$ cat src/rtl/arb_pkg.sv
// Shared types and helpers for mesh router output-port arbitration.
// Used by the arbiter top, its interface and the round-robin picker.
package arb_pkg;

    typedef enum logic {
        IDLE = 1'b0,
        SEND = 1'b1
    } arb_state_e;

    localparam int STALL_LIM_DEF = 64;

    // Index width that never collapses to zero bits for tiny counts.
    function automatic int idx_w(input int n);
        return (n < 2) ? 1 : $clog2(n);
    endfunction

endpackage

$ cat src/rtl/mesh_port_arbiter_if.sv
// Handshake/data bundle between input FIFOs, the output-port arbiter and the
// downstream FIFO. master = arbiter side, slave = FIFO/environment side.
interface mesh_port_arbiter_if
    import arb_pkg::*;
#(
    parameter int N_IN    = 4,
    parameter int pckg_sz = 40
);
    localparam int IW = idx_w(N_IN);

    logic [N_IN-1:0]         pndng_in;
    logic [N_IN*pckg_sz-1:0] data_in;
    logic [N_IN-1:0]         port_en;
    logic [N_IN-1:0]         pop;
    logic                    dst_full;
    logic                    push;
    logic [pckg_sz-1:0]      data_out;
    logic [IW-1:0]           gnt_idx;
    logic                    busy;
    logic                    stall_err;

    modport master (
        input  pndng_in, data_in, port_en, dst_full,
        output pop, push, data_out, gnt_idx, busy, stall_err
    );

    modport slave (
        output pndng_in, data_in, port_en, dst_full,
        input  pop, push, data_out, gnt_idx, busy, stall_err
    );

endinterface

$ cat src/rtl/rr_pick.sv
// Combinational round-robin picker: rotate req so ptr sits at bit 0,
// take the lowest set bit, then rotate the result back.
module rr_pick
    import arb_pkg::*;
#(
    parameter int N = 4,
    localparam int IW = idx_w(N)
) (
    input  logic [N-1:0]  req,
    input  logic [IW-1:0] ptr,
    output logic          valid,
    output logic [N-1:0]  gnt,
    output logic [IW-1:0] idx
);

    logic [N-1:0] rot;
    logic         found;
    int           k;
    int           sum;

    always_comb begin
        rot   = '0;
        found = 1'b0;
        k     = 0;
        sum   = 0;
        gnt   = '0;
        valid = |req;

        for (int i = 0; i < N; i++) begin
            rot[i] = req[(i + int'(ptr)) % N];
        end

        for (int i = 0; i < N; i++) begin
            if (!found && rot[i]) begin
                k     = i;
                found = 1'b1;
            end
        end

        sum = int'(ptr) + k;
        if (sum >= N) begin
            sum = sum - N;
        end
        idx = IW'(sum);
        if (valid) begin
            gnt[sum] = 1'b1;
        end
    end

endmodule

$ cat src/rtl/mesh_port_arbiter.sv
// Round-robin output-port scheduler: pops one packet from the winning input
// FIFO, holds it, and pushes it downstream once the destination has room.
module mesh_port_arbiter
    import arb_pkg::*;
#(
    parameter int N_IN      = 4,
    parameter int pckg_sz   = 40,
    parameter int STALL_LIM = STALL_LIM_DEF
) (
    input logic                 clk,
    input logic                 reset,
    mesh_port_arbiter_if.master bus
);

    localparam int IW = idx_w(N_IN);
    localparam int CW = idx_w(STALL_LIM);
    localparam logic [CW-1:0] CNT_MAX  = CW'(STALL_LIM - 1);
    localparam logic [IW-1:0] LAST_IDX = IW'(N_IN - 1);

    arb_state_e         state_q,     state_d;
    logic [IW-1:0]      rr_ptr_q,    rr_ptr_d;
    logic [pckg_sz-1:0] hold_q,      hold_d;
    logic [IW-1:0]      gnt_idx_q,   gnt_idx_d;
    logic [CW-1:0]      stall_cnt_q, stall_cnt_d;
    logic               stall_err_q, stall_err_d;

    logic [N_IN-1:0] req;
    logic            pick_vld;
    logic [N_IN-1:0] pick_gnt;
    logic [IW-1:0]   pick_idx;
    logic [N_IN-1:0] pop_c;
    logic            push_c;

    assign req = bus.pndng_in & bus.port_en;

    rr_pick #(.N(N_IN)) u_pick (
        .req   (req),
        .ptr   (rr_ptr_q),
        .valid (pick_vld),
        .gnt   (pick_gnt),
        .idx   (pick_idx)
    );

    always_comb begin
        state_d     = state_q;
        rr_ptr_d    = rr_ptr_q;
        hold_d      = hold_q;
        gnt_idx_d   = gnt_idx_q;
        stall_cnt_d = stall_cnt_q;
        stall_err_d = stall_err_q;
        pop_c       = '0;
        push_c      = 1'b0;

        unique case (state_q)
            IDLE: begin
                if (pick_vld) begin
                    pop_c     = pick_gnt;
                    hold_d    = bus.data_in[int'(pick_idx)*pckg_sz +: pckg_sz];
                    gnt_idx_d = pick_idx;
                    rr_ptr_d  = (pick_idx == LAST_IDX) ? '0 : pick_idx + IW'(1);
                    state_d   = SEND;
                end
            end
            SEND: begin
                if (!bus.dst_full) begin
                    push_c      = 1'b1;
                    stall_cnt_d = '0;
                    state_d     = IDLE;
                end else if (stall_cnt_q == CNT_MAX) begin
                    // A release on the limit cycle takes the branch above, so no flag.
                    stall_err_d = 1'b1;
                end else begin
                    stall_cnt_d = stall_cnt_q + CW'(1);
                end
            end
            default: state_d = IDLE;
        endcase
    end

    always_ff @(posedge clk or negedge reset) begin
        if (!reset) begin
            state_q     <= IDLE;
            rr_ptr_q    <= '0;
            hold_q      <= '0;
            gnt_idx_q   <= '0;
            stall_cnt_q <= '0;
            stall_err_q <= 1'b0;
        end else begin
            state_q     <= state_d;
            rr_ptr_q    <= rr_ptr_d;
            hold_q      <= hold_d;
            gnt_idx_q   <= gnt_idx_d;
            stall_cnt_q <= stall_cnt_d;
            stall_err_q <= stall_err_d;
        end
    end

    // pop is combinational from req, so it must be forced low while reset is held.
    assign bus.pop       = reset ? pop_c : '0;
    assign bus.push      = push_c;
    assign bus.data_out  = hold_q;
    assign bus.gnt_idx   = gnt_idx_q;
    assign bus.busy      = (state_q == SEND);
    assign bus.stall_err = stall_err_q;

endmodule

$ cat src/flat_wrapper.sv
// flat-port wrapper written by rule: the top's interface ports become plain ports
module mesh_port_arbiter_flat import arb_pkg::*;
#(
    parameter int N_IN      = 4,
    parameter int pckg_sz   = 40,
    parameter int STALL_LIM = STALL_LIM_DEF
)
  (clk, reset, bus_pndng_in, bus_data_in, bus_port_en, bus_dst_full, bus_pop, bus_push, bus_data_out, bus_gnt_idx, bus_busy, bus_stall_err);
  mesh_port_arbiter_if #(.N_IN(N_IN), .pckg_sz(pckg_sz)) bus_i ();
  input logic clk;
  input logic reset;
  input wire logic [$bits(bus_i.pndng_in)-1:0] bus_pndng_in;
  input wire logic [$bits(bus_i.data_in)-1:0] bus_data_in;
  input wire logic [$bits(bus_i.port_en)-1:0] bus_port_en;
  input wire logic [$bits(bus_i.dst_full)-1:0] bus_dst_full;
  output wire logic [$bits(bus_i.pop)-1:0] bus_pop;
  output wire logic [$bits(bus_i.push)-1:0] bus_push;
  output wire logic [$bits(bus_i.data_out)-1:0] bus_data_out;
  output wire logic [$bits(bus_i.gnt_idx)-1:0] bus_gnt_idx;
  output wire logic [$bits(bus_i.busy)-1:0] bus_busy;
  output wire logic [$bits(bus_i.stall_err)-1:0] bus_stall_err;
  assign bus_i.pndng_in = bus_pndng_in;
  assign bus_i.data_in = bus_data_in;
  assign bus_i.port_en = bus_port_en;
  assign bus_i.dst_full = bus_dst_full;
  assign bus_pop = bus_i.pop;
  assign bus_push = bus_i.push;
  assign bus_data_out = bus_i.data_out;
  assign bus_gnt_idx = bus_i.gnt_idx;
  assign bus_busy = bus_i.busy;
  assign bus_stall_err = bus_i.stall_err;
  mesh_port_arbiter #(.N_IN(N_IN), .pckg_sz(pckg_sz), .STALL_LIM(STALL_LIM)) u_core (.clk(clk), .reset(reset), .bus(bus_i));
endmodule
$ cat config.mk
export PLATFORM = asap7
export DESIGN_NAME = mesh_port_arbiter_flat
export DESIGN_NICKNAME = d
export VERILOG_FILES = /design/src/rtl/arb_pkg.sv /design/src/rtl/mesh_port_arbiter_if.sv /design/src/rtl/rr_pick.sv /design/src/rtl/mesh_port_arbiter.sv /design/src/flat_wrapper.sv
export SDC_FILE = /design/constraint.sdc
export NUM_CORES = 1
export LEC_CHECK = 0
export BUFFER_PORTS_ARGS = -buffer_cell BUFx2_ASAP7_75t_R
export CAP_MARGIN = 20
export CORE_MARGIN = 1
export CORE_UTILIZATION = 49
export CORNER = BC
export CTS_BUF_LIST = BUFx16f_ASAP7_75t_R
export CTS_CLUSTER_SIZE = 14
export DETAILED_ROUTE_END_ITERATION = 10
export GPL_TIMING_DRIVEN = 0
export HOLD_SLACK_MARGIN = 6.0
export PLACE_DENSITY = 0.8
export SLEW_MARGIN = 40
export SYNTH_ARGS = -nofsm -noshare
export SYNTH_HDL_FRONTEND = slang
export SYNTH_SLANG_ARGS = --single-unit
$ cat constraint.sdc
# times in ps, capacitances in fF
create_clock -name clk -period 245 [get_ports clk]
set_input_delay 36.75 -clock clk [delete_from_list [all_inputs] [get_ports clk]]
set_output_delay 36.75 -clock clk [all_outputs]
set_load 5 [all_outputs]
==> results of run 1 <==
-- routing by layer --
metal  part of all wire [%]  track usage [%]
M6                        0                0
M5                      8.3             5.46
M7                        0                0
M3                       47             24.1
M2                       31             26.2
M4                       14             3.83
-- cells in the final DEF, fill, tap and decap left out --
cell / n
AND2x2: 4
AND2x4: 1
AND3x1: 85
AND4x1: 3
AO21x1: 10
AO221x1: 1
AO221x2: 1
AO32x1: 3
AOI211x1: 40
AOI21x1: 43
AOI221x1: 40
BUFx12f: 5
BUFx16f: 6
BUFx2: 237
BUFx3: 20
BUFx4f: 3
BUFx6f: 6
DFFASRHQNx1: 52
INVx1: 51
INVx2: 2
NAND2x1: 7
NAND2x2: 1
NOR2x1: 4
NOR3x1: 1
NOR3x2: 1
OA211x2: 3
OA21x2: 4
OAI21x1: 6
OAI22x1: 1
OR2x2: 2
OR3x1: 6
OR4x1: 2
TIEHIx1: 52
XNOR2x2: 1
-- layout make-up --
type / count / area share [%]
Multi-Input combinational cell: 270 / 40.5
Clock inverter: 3 / 0.173
Tap cell: 80 / 2.77
Inverter: 50 / 2.61
Timing Repair Buffer: 232 / 21.0
Tie cell: 52 / 2.70
Sequential cell: 52 / 23.4
Clock buffer: 5 / 1.90
Buffer: 40 / 4.98
-- through the flow --
step	power [mW]	cell area (µm²)	cells	hold WS [ps]	setup WS (ps)
after floorplan	1.88	62.2	464	19.8	3.32
after global placement	2.22	80.5	763	37.7	-15.8
after detailed placement	2.24	80.5	763	38.7	-16.2
after CTS	2.60	83.3	780	21.5	-17.9
after global routing	2.72	84.3	784	7.68	-24.4
final	2.63	84.3	784	8.34	-16.6
-- what timing repair did --
action / CTS / global route
setup endpoints to repair: 4 / 32
setup buffers: 9 / 3
hold buffers: 0 / 0
resized for setup: 8 / 8
pin swaps: 7 / 4
-- state kept, by name (all words and copies together), names as in the netlist --
register,flops
u_core.bus.busy,1
u_core.bus.data_out,40
u_core.bus.gnt_idx,2
u_core.bus.stall_err,1
u_core.rr_ptr_q,2
u_core.stall_cnt_q,6
-- how the worst min path moves through the flow --
| stage | end | slack, ps | cells past startpoint | startpoint |
|---|---|---|---|---|
| floorplan | u_core.bus.busy | 20 | 0 | reset |
| global route | u_core.bus.data_out[6] | 8 | 1 | reset |
| detailed placement | u_core.bus.stall_err | 39 | 1 | u_core.bus.stall_err |
| finish | u_core.bus.data_out[6] | 8 | 1 | reset |
| CTS | u_core.bus.data_out[34] | 22 | 3 | bus_data_in[74] |
| global placement | u_core.bus.stall_err | 38 | 1 | u_core.bus.stall_err |
-- logic make-up after synthesis --
| kind of cell | Yosys count | share of synthesized area [%] |
|---|---|---|
| AOI/OAI and AO/OA | 152 | 38.9 |
| and+or+nand+nor | 117 | 17.5 |
| buffers and inverters | 90 | 10.4 |
| other | 1 | 0.0729 |
| xor gates and xnor gates | 1 | 0.267 |
| DFF | 52 | 32.9 |
-- where the power goes --
part           switching [mW]  leakage [nW]  internal, mW
registers               0.116          6.27         0.552
clock network           0.122          1.70         0.189
logic                   0.970          32.4         0.681
total                    1.21          40.3          1.42
==> flow_metrics.tcl, run 1 <==
set metrics [dict create \
    area_delta_synth_final_pct 40.6 \
    cts_tree "built" \
    reg2reg_from "u_core.rr_ptr_q[0]" \
    drt_iter0_drc 74 \
    wl_m2_um 540 \
    synth_cell_type_count 31 \
    synth.cells.most_frequent "AND3x1, DFFASRHQNx1, INVx1" \
    crit_chain "BUFx6f > AND3x1 > OR3x1 > AO221x2 > BUFx6f > AND2x4 > OR3x1 > NOR2x1 > BUFx3" \
    ys_ff_latch 52 \
    avgSynthCellArea_um2 0.145 \
    crit_cells 9 \
    worst-path-max-fanout 4 \
    cp.arrival_ps 225 \
    r2r_cells 9 \
    criticalPathCategory "flop to primary output" \
    die_h_um 13.1 \
    critical-path-top-delay-family "simple AND/OR/NAND/NOR gates" \
    drt-wirelength-per-cell_um 2.22 \
    fin_skew_ps 2.79 \
    synth_top_flop_cell "DFFASRHQNx1" \
    synthCells 413 \
    fp.coreArea_um2 119 \
    critPathRequiredTime_ps 208 \
    r2r-end "u_core.bus.data_out[38]" \
    slowest_stage "DFFASRHQNx1" \
    relSlewSlack_pct 79.7 \
    worst_setup_path_end_kind "primary output" \
    synth_area_um2 60.0 \
    numPortBuffers 219 \
    finalHoldViolations 0 \
    nNetsFinal 874 \
    powerDensity_mw_per_mm2 31200 \
    fp.dieArea_um2 171 \
    ctsRootBufferMaster "BUFx16f" \
    p_leak_nw 40.3 \
    clk_latency_ps 33 \
    drc 0 \
    grt_pass1_vias 5581 \
    wirelength_mm 1.74 \
    max_freq_mhz 3820 \
    vias 5628 \
    period_needed_ps 262 \
    cp-startpoint "u_core.rr_ptr_q[1]" \
    ios 220 \
    grt_max_degree 57 \
    multiInputGateArea_um2 34.2 \
    antenna_left 0 \
    yosysTopAreaCellShare_pct 32.9 \
    clk_path_buf_depth 2 \
    fill_cells 608 \
    grt_pass1_wl_mm 2.64 \
    route.m3.wl_um 808 \
    setup_slack_ps -16.6 \
    drt-vias-per-instance 7.18 \
    yosysMostFrequentCell "AND3x1" \
    final_max_slew_viol_count 0 \
    finalCritPeriodShare_pct 107 \
    grt_overflow 0 \
    grtUsageTotal_pct 12.1 \
    m4_length_um 243 \
    die_x_um 13.1 \
    async_flop_share_pct 100 \
    ctsHtreeMaxLevel 2 \
    drt_pre_antenna_iters 4 \
    gp_congestion 0.565 \
    synthTopCellsByArea "DFFASRHQNx1, AOI221x1, AND3x1" \
    synth_top_area_cell "DFFASRHQNx1" \
    violations "setup timing" \
    yosysSeqAreaShare_pct 32.9 \
    clkSinkCount 52 \
    num_rows 40 \
    min_path_type "input port to async pin" \
    maxCapViolCount 0 \
    path_buf_inv 3 \
    worstSetupStartpointType "flop" \
    cts_made_buffers 5 \
    final_util_pct 70.9 \
    finalSetupViolCount 4 \
    crit_end "bus_pop[1]" \
    vdd_drop_max_mv 13.7 \
    clk_pin_slew_ps 10 \
    tns_ps -38.2 \
    diodes 0 \
    ys_warn_count 1 \
    drive_gt1_share_pct 42.2 \
    status "complete, but fails checks" \
    ff_latch_area_um2 19.7 \
    critPathMaxStageDelay_ps 41 \
    dp_hpwl_mm 1.37 \
    tightest_slew_ps 65.0 \
    ff2ff_setup_slack_ps 8 \
    rsz0062_at_grt "yes" \
    start_util_pct 50.4 \
]
(Power assumes the default switching activity.)
==> run 2: changes to the inputs <==
--- a/config.mk
+++ b/config.mk
@@ -20,3 +20,4 @@
 export SYNTH_ARGS = -nofsm -noshare
 export SYNTH_HDL_FRONTEND = slang
 export SYNTH_SLANG_ARGS = --single-unit
+export TNS_END_PERCENT = 30
==> run 2 against run 1 <==
Effect of this change: the flow still finishes with violations (setup timing); via count up 0.34%; register-to-register slack better by 2 ps; setup slack worse by 1.4 ps; non-clock buffer count down 5; combinational power about the same; critical endpoint unchanged.
==> flow_metrics.tcl, run 2 (synthesized netlist as in run 1, its figures left out) <==
set metrics [dict create \
    status "complete, but fails checks" \
    violations "setup timing" \
    clk_path_buf_depth 2 \
    antenna_left 0 \
    wirelength_mm 1.74 \
    drt_iter0_drc 85 \
    critPathMaxStageDelay_ps 42 \
    grt_pass1_vias 5565 \
    die_x_um 13.1 \
    cp.arrival_ps 226 \
    powerDensity_mw_per_mm2 31100 \
    worst_setup_path_end_kind "primary output" \
    fin_skew_ps 3.36 \
    nNetsFinal 869 \
    max_freq_mhz 3800 \
    mostFrequentLayoutCells "BUFx2, AND3x1, DFFASRHQNx1, TIEHIx1, INVx1" \
    drt-vias-per-instance 7.25 \
    criticalPathCategory "flop to primary output" \
    fp.dieArea_um2 171 \
    num_rows 40 \
    clkSinkCount 52 \
    post_layout_nonfiller_instances 779 \
    drc 0 \
    finalSetupViolCount 4 \
    dp.cells 763 \
    rsz0062_at_grt "yes" \
    numPortBuffers 219 \
    fp.coreArea_um2 119 \
    slowest_stage "DFFASRHQNx1" \
    dp_hpwl_mm 1.37 \
    worst-path-max-fanout 5 \
    grt_overflow 0 \
    ios 220 \
    vdd_drop_max_mv 13.7 \
    area_delta_synth_final_pct 39.5 \
    ff_latch_area_um2 19.7 \
    start_util_pct 50.4 \
    fin_area_um2 83.6 \
    gp_congestion 0.565 \
    drt-wirelength-per-cell_um 2.23 \
    placed_area_um2 80.5 \
    place_ws_ps -16.2 \
    clk_pin_slew_ps 13 \
    critPathRequiredTime_ps 208 \
    grt_max_degree 57 \
    period_needed_ps 263 \
    grtUsageTotal_pct 12.1 \
    worstSetupStartpointType "flop" \
    multiInputGateArea_um2 34.0 \
    drt_pre_antenna_iters 4 \
    die_h_um 13.1 \
    diodes 0 \
    ctsRootBufferMaster "BUFx16f" \
    p_leak_nw 39.7 \
    cts_made_buffers 5 \
    cts_tree "built" \
    maxCapViolCount 0 \
    layout_commonest_cell "BUFx2" \
    largest_reg_flops 40 \
    min_path_type "input port to async pin" \
    grt_pass1_wl_mm 2.63 \
    final_max_slew_viol_count 0 \
    clk_latency_ps 33 \
    finalHoldViolations 0 \
    finalCritPeriodShare_pct 107 \
    crit_chain "BUFx6f > AND3x1 > OR3x1 > AO221x2 > BUFx6f > AND2x4 > OR3x1 > NOR2x1 > BUFx3" \
    fill_cells 608 \
    ctsHtreeMaxLevel 2 \
    drive_gt1_share_pct 41.6 \
    vias 5647 \
    tightest_slew_ps 64.2 \
    power_mw 2.60 \
    setup_slack_ps -18.0 \
    relSlewSlack_pct 79.9 \
]
==> run 2: cell types whose count changed in the layout (fill, tap and decap cells not counted), sizes merged <==
cell	change
BUF	-5
==> run 2: worst paths after layout <==
kind / startpoint / endpoint / slack, ps / depth (start not counted)
max: u_core.rr_ptr_q[1] / bus_pop[1] / -18 / 9
min: reset / u_core.bus.data_out[6] / 6 / 1
max reg2reg: u_core.rr_ptr_q[1] / u_core.bus.data_out[38] / 10 / 10
min reg2reg: u_core.bus.stall_err / u_core.bus.stall_err / 39 / 1
max in group asynchronous: reset / u_core.bus.data_out[32] / 188 / 2
min in group clk: bus_data_in[74] / u_core.bus.data_out[34] / 20 / 3
==> run 2: layout make-up <==
type / instances / share of cell area, %
Buffer: 40 / 4.95
Sequential cell: 52 / 23.6
Clock inverter: 3 / 0.174
Tap cell: 80 / 2.79
Tie cell: 52 / 2.72
Clock buffer: 5 / 1.92
Multi-Input combinational cell: 270 / 40.7
Inverter: 50 / 2.63
Timing Repair Buffer: 227 / 20.6
==> run 2: metrics by stage <==
step	utilization, %	hold slack, ps	setup TNS (ps)
4_1_cts	69.8	21.5	-42.2
5_1_grt	70.3	7.68	-65.8
6_report	70.3	6.10	-45.1
2_1_floorplan	-	19.8	0
3_3_place_gp	67.7	37.7	-18.5
3_5_place_dp	67.7	38.7	-19.2
==> run 2: critical path, delay by kind of cell (launching register included) <==
family | cells | cell delay, ps
DFF | 1 | 42
and+or+nand+nor | 5 | 72
buffers and inverters | 3 | 49
AOI/OAI and AO/OA | 1 | 29
==> run 2: where the power goes <==
group / switching (mW) / leakage, nW / internal [mW] / total (mW)
Sequential: 0.116 / 6.27 / 0.552 / 0.668
Combinational: 0.963 / 31.7 / 0.655 / 1.62
Clock: 0.122 / 1.70 / 0.189 / 0.312
Total: 1.20 / 39.7 / 1.40 / 2.60
==> run 2: per-layer routing <==
layer | track usage (%) | wire length (µm)
M2 | 26.1 | 546
M3 | 23.9 | 808
M4 | 3.83 | 240
M5 | 5.46 | 145
M6 | 0 | 0
M7 | 0 | 0
==> run 2: what timing repair did <==
action / in CTS / in global routing
endpoints found under the setup margin: 4 / 4
setup buffers: 6 / 0
pin swaps: 7 / 1
gates cloned: 0 / 0
gates resized for setup: 10 / 0
hold buffers: 0 / 0
==> run 3: changes to the inputs <==
--- a/config.mk
+++ b/config.mk
@@ -16,7 +16,8 @@
 export GPL_TIMING_DRIVEN = 0
 export HOLD_SLACK_MARGIN = 6.0
 export PLACE_DENSITY = 0.8
-export SLEW_MARGIN = 40
+export RECOVER_POWER = 100
+export SETUP_SLACK_MARGIN = 20.0
 export SYNTH_ARGS = -nofsm -noshare
 export SYNTH_HDL_FRONTEND = slang
 export SYNTH_SLANG_ARGS = --single-unit
==> run 3 against run 2 <==
Effect of this change: the flow still finishes with violations (setup timing); global-route usage about the same; clock power about the same; first-iteration DRC count decreased by 5.9%; die area unchanged; clock skew decreased by 1.2 ps; register-to-register slack got worse by 8 ps; maximum frequency decreased by 0.29%; sequential power about the same; critical path depth unchanged; critical path type unchanged; largest cell class unchanged; largest power group unchanged.
==> flow_metrics.tcl, run 3 (synthesized netlist as in run 1, its figures left out) <==
set metrics [dict create \
    cts_hold_buffers 0 \
    min_path_type "input port to flop" \
    powerDensity_mw_per_mm2 31500 \
    die_x_um 13.1 \
    die_h_um 13.1 \
    wirelength_mm 1.73 \
    worstSetupStartpointType "flop" \
    placed_area_um2 80.5 \
    fin_area_um2 85.2 \
    grt_pass1_wl_mm 2.62 \
    num_rows 40 \
    fp.dieArea_um2 171 \
    critPathRequiredTime_ps 208 \
    grt_max_degree 57 \
    violations "setup timing" \
    diodes 0 \
    cts_tree "built" \
    top_layer "M5" \
    antenna_left 0 \
    finalSetupViolCount 4 \
    drt_iter0_drc 80 \
    critPathMaxStageDelay_ps 41 \
    slowest_stage "DFFASRHQNx1" \
    drt-wirelength-per-cell_um 2.22 \
    crit_chain "BUFx6f > AND3x1 > OR3x1 > AO221x2 > BUFx6f > AND2x4 > OR3x1 > NOR2x1 > BUFx3" \
    final_max_slew_viol_count 0 \
    fill_cells 620 \
    period_needed_ps 264 \
    ff_latch_area_um2 19.7 \
    nNetsFinal 872 \
    place_ws_ps -17.3 \
    tightest_slew_ps 214 \
    gp_congestion 0.584 \
    clkSinkCount 52 \
    largest_reg_flops 40 \
    drt_pre_antenna_iters 4 \
    layout_commonest_cell "BUFx2" \
    ctsHtreeMaxLevel 2 \
    grt_pass1_vias 5467 \
    ios 220 \
    grt_overflow 0 \
    setup_slack_ps -18.8 \
    finalCritPeriodShare_pct 108 \
    post_layout_nonfiller_instances 782 \
    cts_made_buffers 5 \
    m4_length_um 228 \
    grtUsageTotal_pct 12.1 \
    maxCapViolCount 0 \
    relSlewSlack_pct 33.0 \
    path_buf_inv 3 \
    area_delta_synth_final_pct 42.1 \
    fp.coreArea_um2 119 \
    start_util_pct 50.4 \
    multiInputGateArea_um2 34.2 \
    drc 0 \
    finalHoldViolations 0 \
    vdd_drop_max_mv 17.4 \
    whs_ps 21.6 \
    mostFrequentLayoutCells "BUFx2, AND3x1, DFFASRHQNx1, TIEHIx1, INVx1" \
    cp.arrival_ps 227 \
    drt-vias-per-instance 7.20 \
    rsz0062_at_grt "yes" \
    worst_setup_path_end_kind "primary output" \
    worst-path-max-fanout 4 \
    fin_skew_ps 2.20 \
    criticalPathCategory "flop to primary output" \
    drive_gt1_share_pct 42.5 \
    dp.cells 763 \
    p_leak_nw 41.8 \
    max_freq_mhz 3790 \
    clk_pin_slew_ps 10 \
    dp_hpwl_mm 1.37 \
    wl_m2_um 536 \
    vias 5633 \
    critical-path-top-delay-family "simple AND/OR/NAND/NOR gates" \
    tns_ps -58.0 \
    route.m3.wl_um 805 \
    ctsRootBufferMaster "BUFx16f" \
    numPortBuffers 219 \
    clk_path_buf_depth 2 \
    status "complete, but fails checks" \
    clk_latency_ps 33 \
]
[run 3: repair_timing]
action / CTS / global route
setup buffers: 10 / 1
gates resized for setup: 71 / 0
setup endpoints to repair: 41 / 46
pin swaps: 8 / 1
[run 3: path summary, 6_finish.rpt]
path	start	endpoint	slack (ps)	cells after the start
worst max register to register	u_core.rr_ptr_q[1]	u_core.bus.data_out[25]	2	9
max in group asynchronous	reset	u_core.bus.data_out[15]	161	1
min in group asynchronous	reset	u_core.bus.data_out[17]	30	1
worst max-delay path	u_core.rr_ptr_q[1]	bus_pop[1]	-19	9
worst min-delay path	bus_data_in[42]	u_core.bus.data_out[2]	22	3
worst min register to register	u_core.bus.stall_err	u_core.bus.stall_err	39	1
[run 3: report_power, final]
group	total (mW)	internal, mW	switching, mW
registers	0.670	0.553	0.117
clock network	0.313	0.190	0.123
logic	1.70	0.724	0.977
[run 3: final cells by class]
cell class / count / share of cell area [%]
buffer: 40 / 6.45
clock buffer: 5 / 1.88
clock inverter: 3 / 0.205
inverter: 50 / 2.58
multi-input combinational: 270 / 40.2
sequential: 52 / 23.1
tap: 80 / 2.74
tie: 52 / 2.67
timing repair buffer: 230 / 20.1
[run 3: worst reg2reg max path, stage by stage (launching register included)]
cell and delay, ps:
DFFASRHQNx1 41, BUFx6f 17, AND3x1 13, OR3x1 19, AO221x2 29, NAND2x2 13, BUFx2 35, BUFx12f 26
AOI211x1 19, AOI221x1 17
[run 3: metal layers]
| metal | vias to the layer above | track usage [%] |
|---|---|---|
| M1 | 2059 | - |
| M2 | 2933 | 25.5 |
| M3 | 471 | 23.6 |
| M4 | 170 | 4.19 |
| M5 | 0 | 6.22 |
| M6 | 0 | 0 |
| M7 | - | 0 |
[run 3: through the flow]
| step | utilization [%] | total power, mW |
|---|---|---|
| floorplan | - | 1.88 |
| global placement | 67.7 | 2.22 |
| detailed placement | 67.7 | 2.24 |
| CTS | 71.5 | 2.68 |
| global route | 71.6 | 2.77 |
| finish | 71.6 | 2.68 |
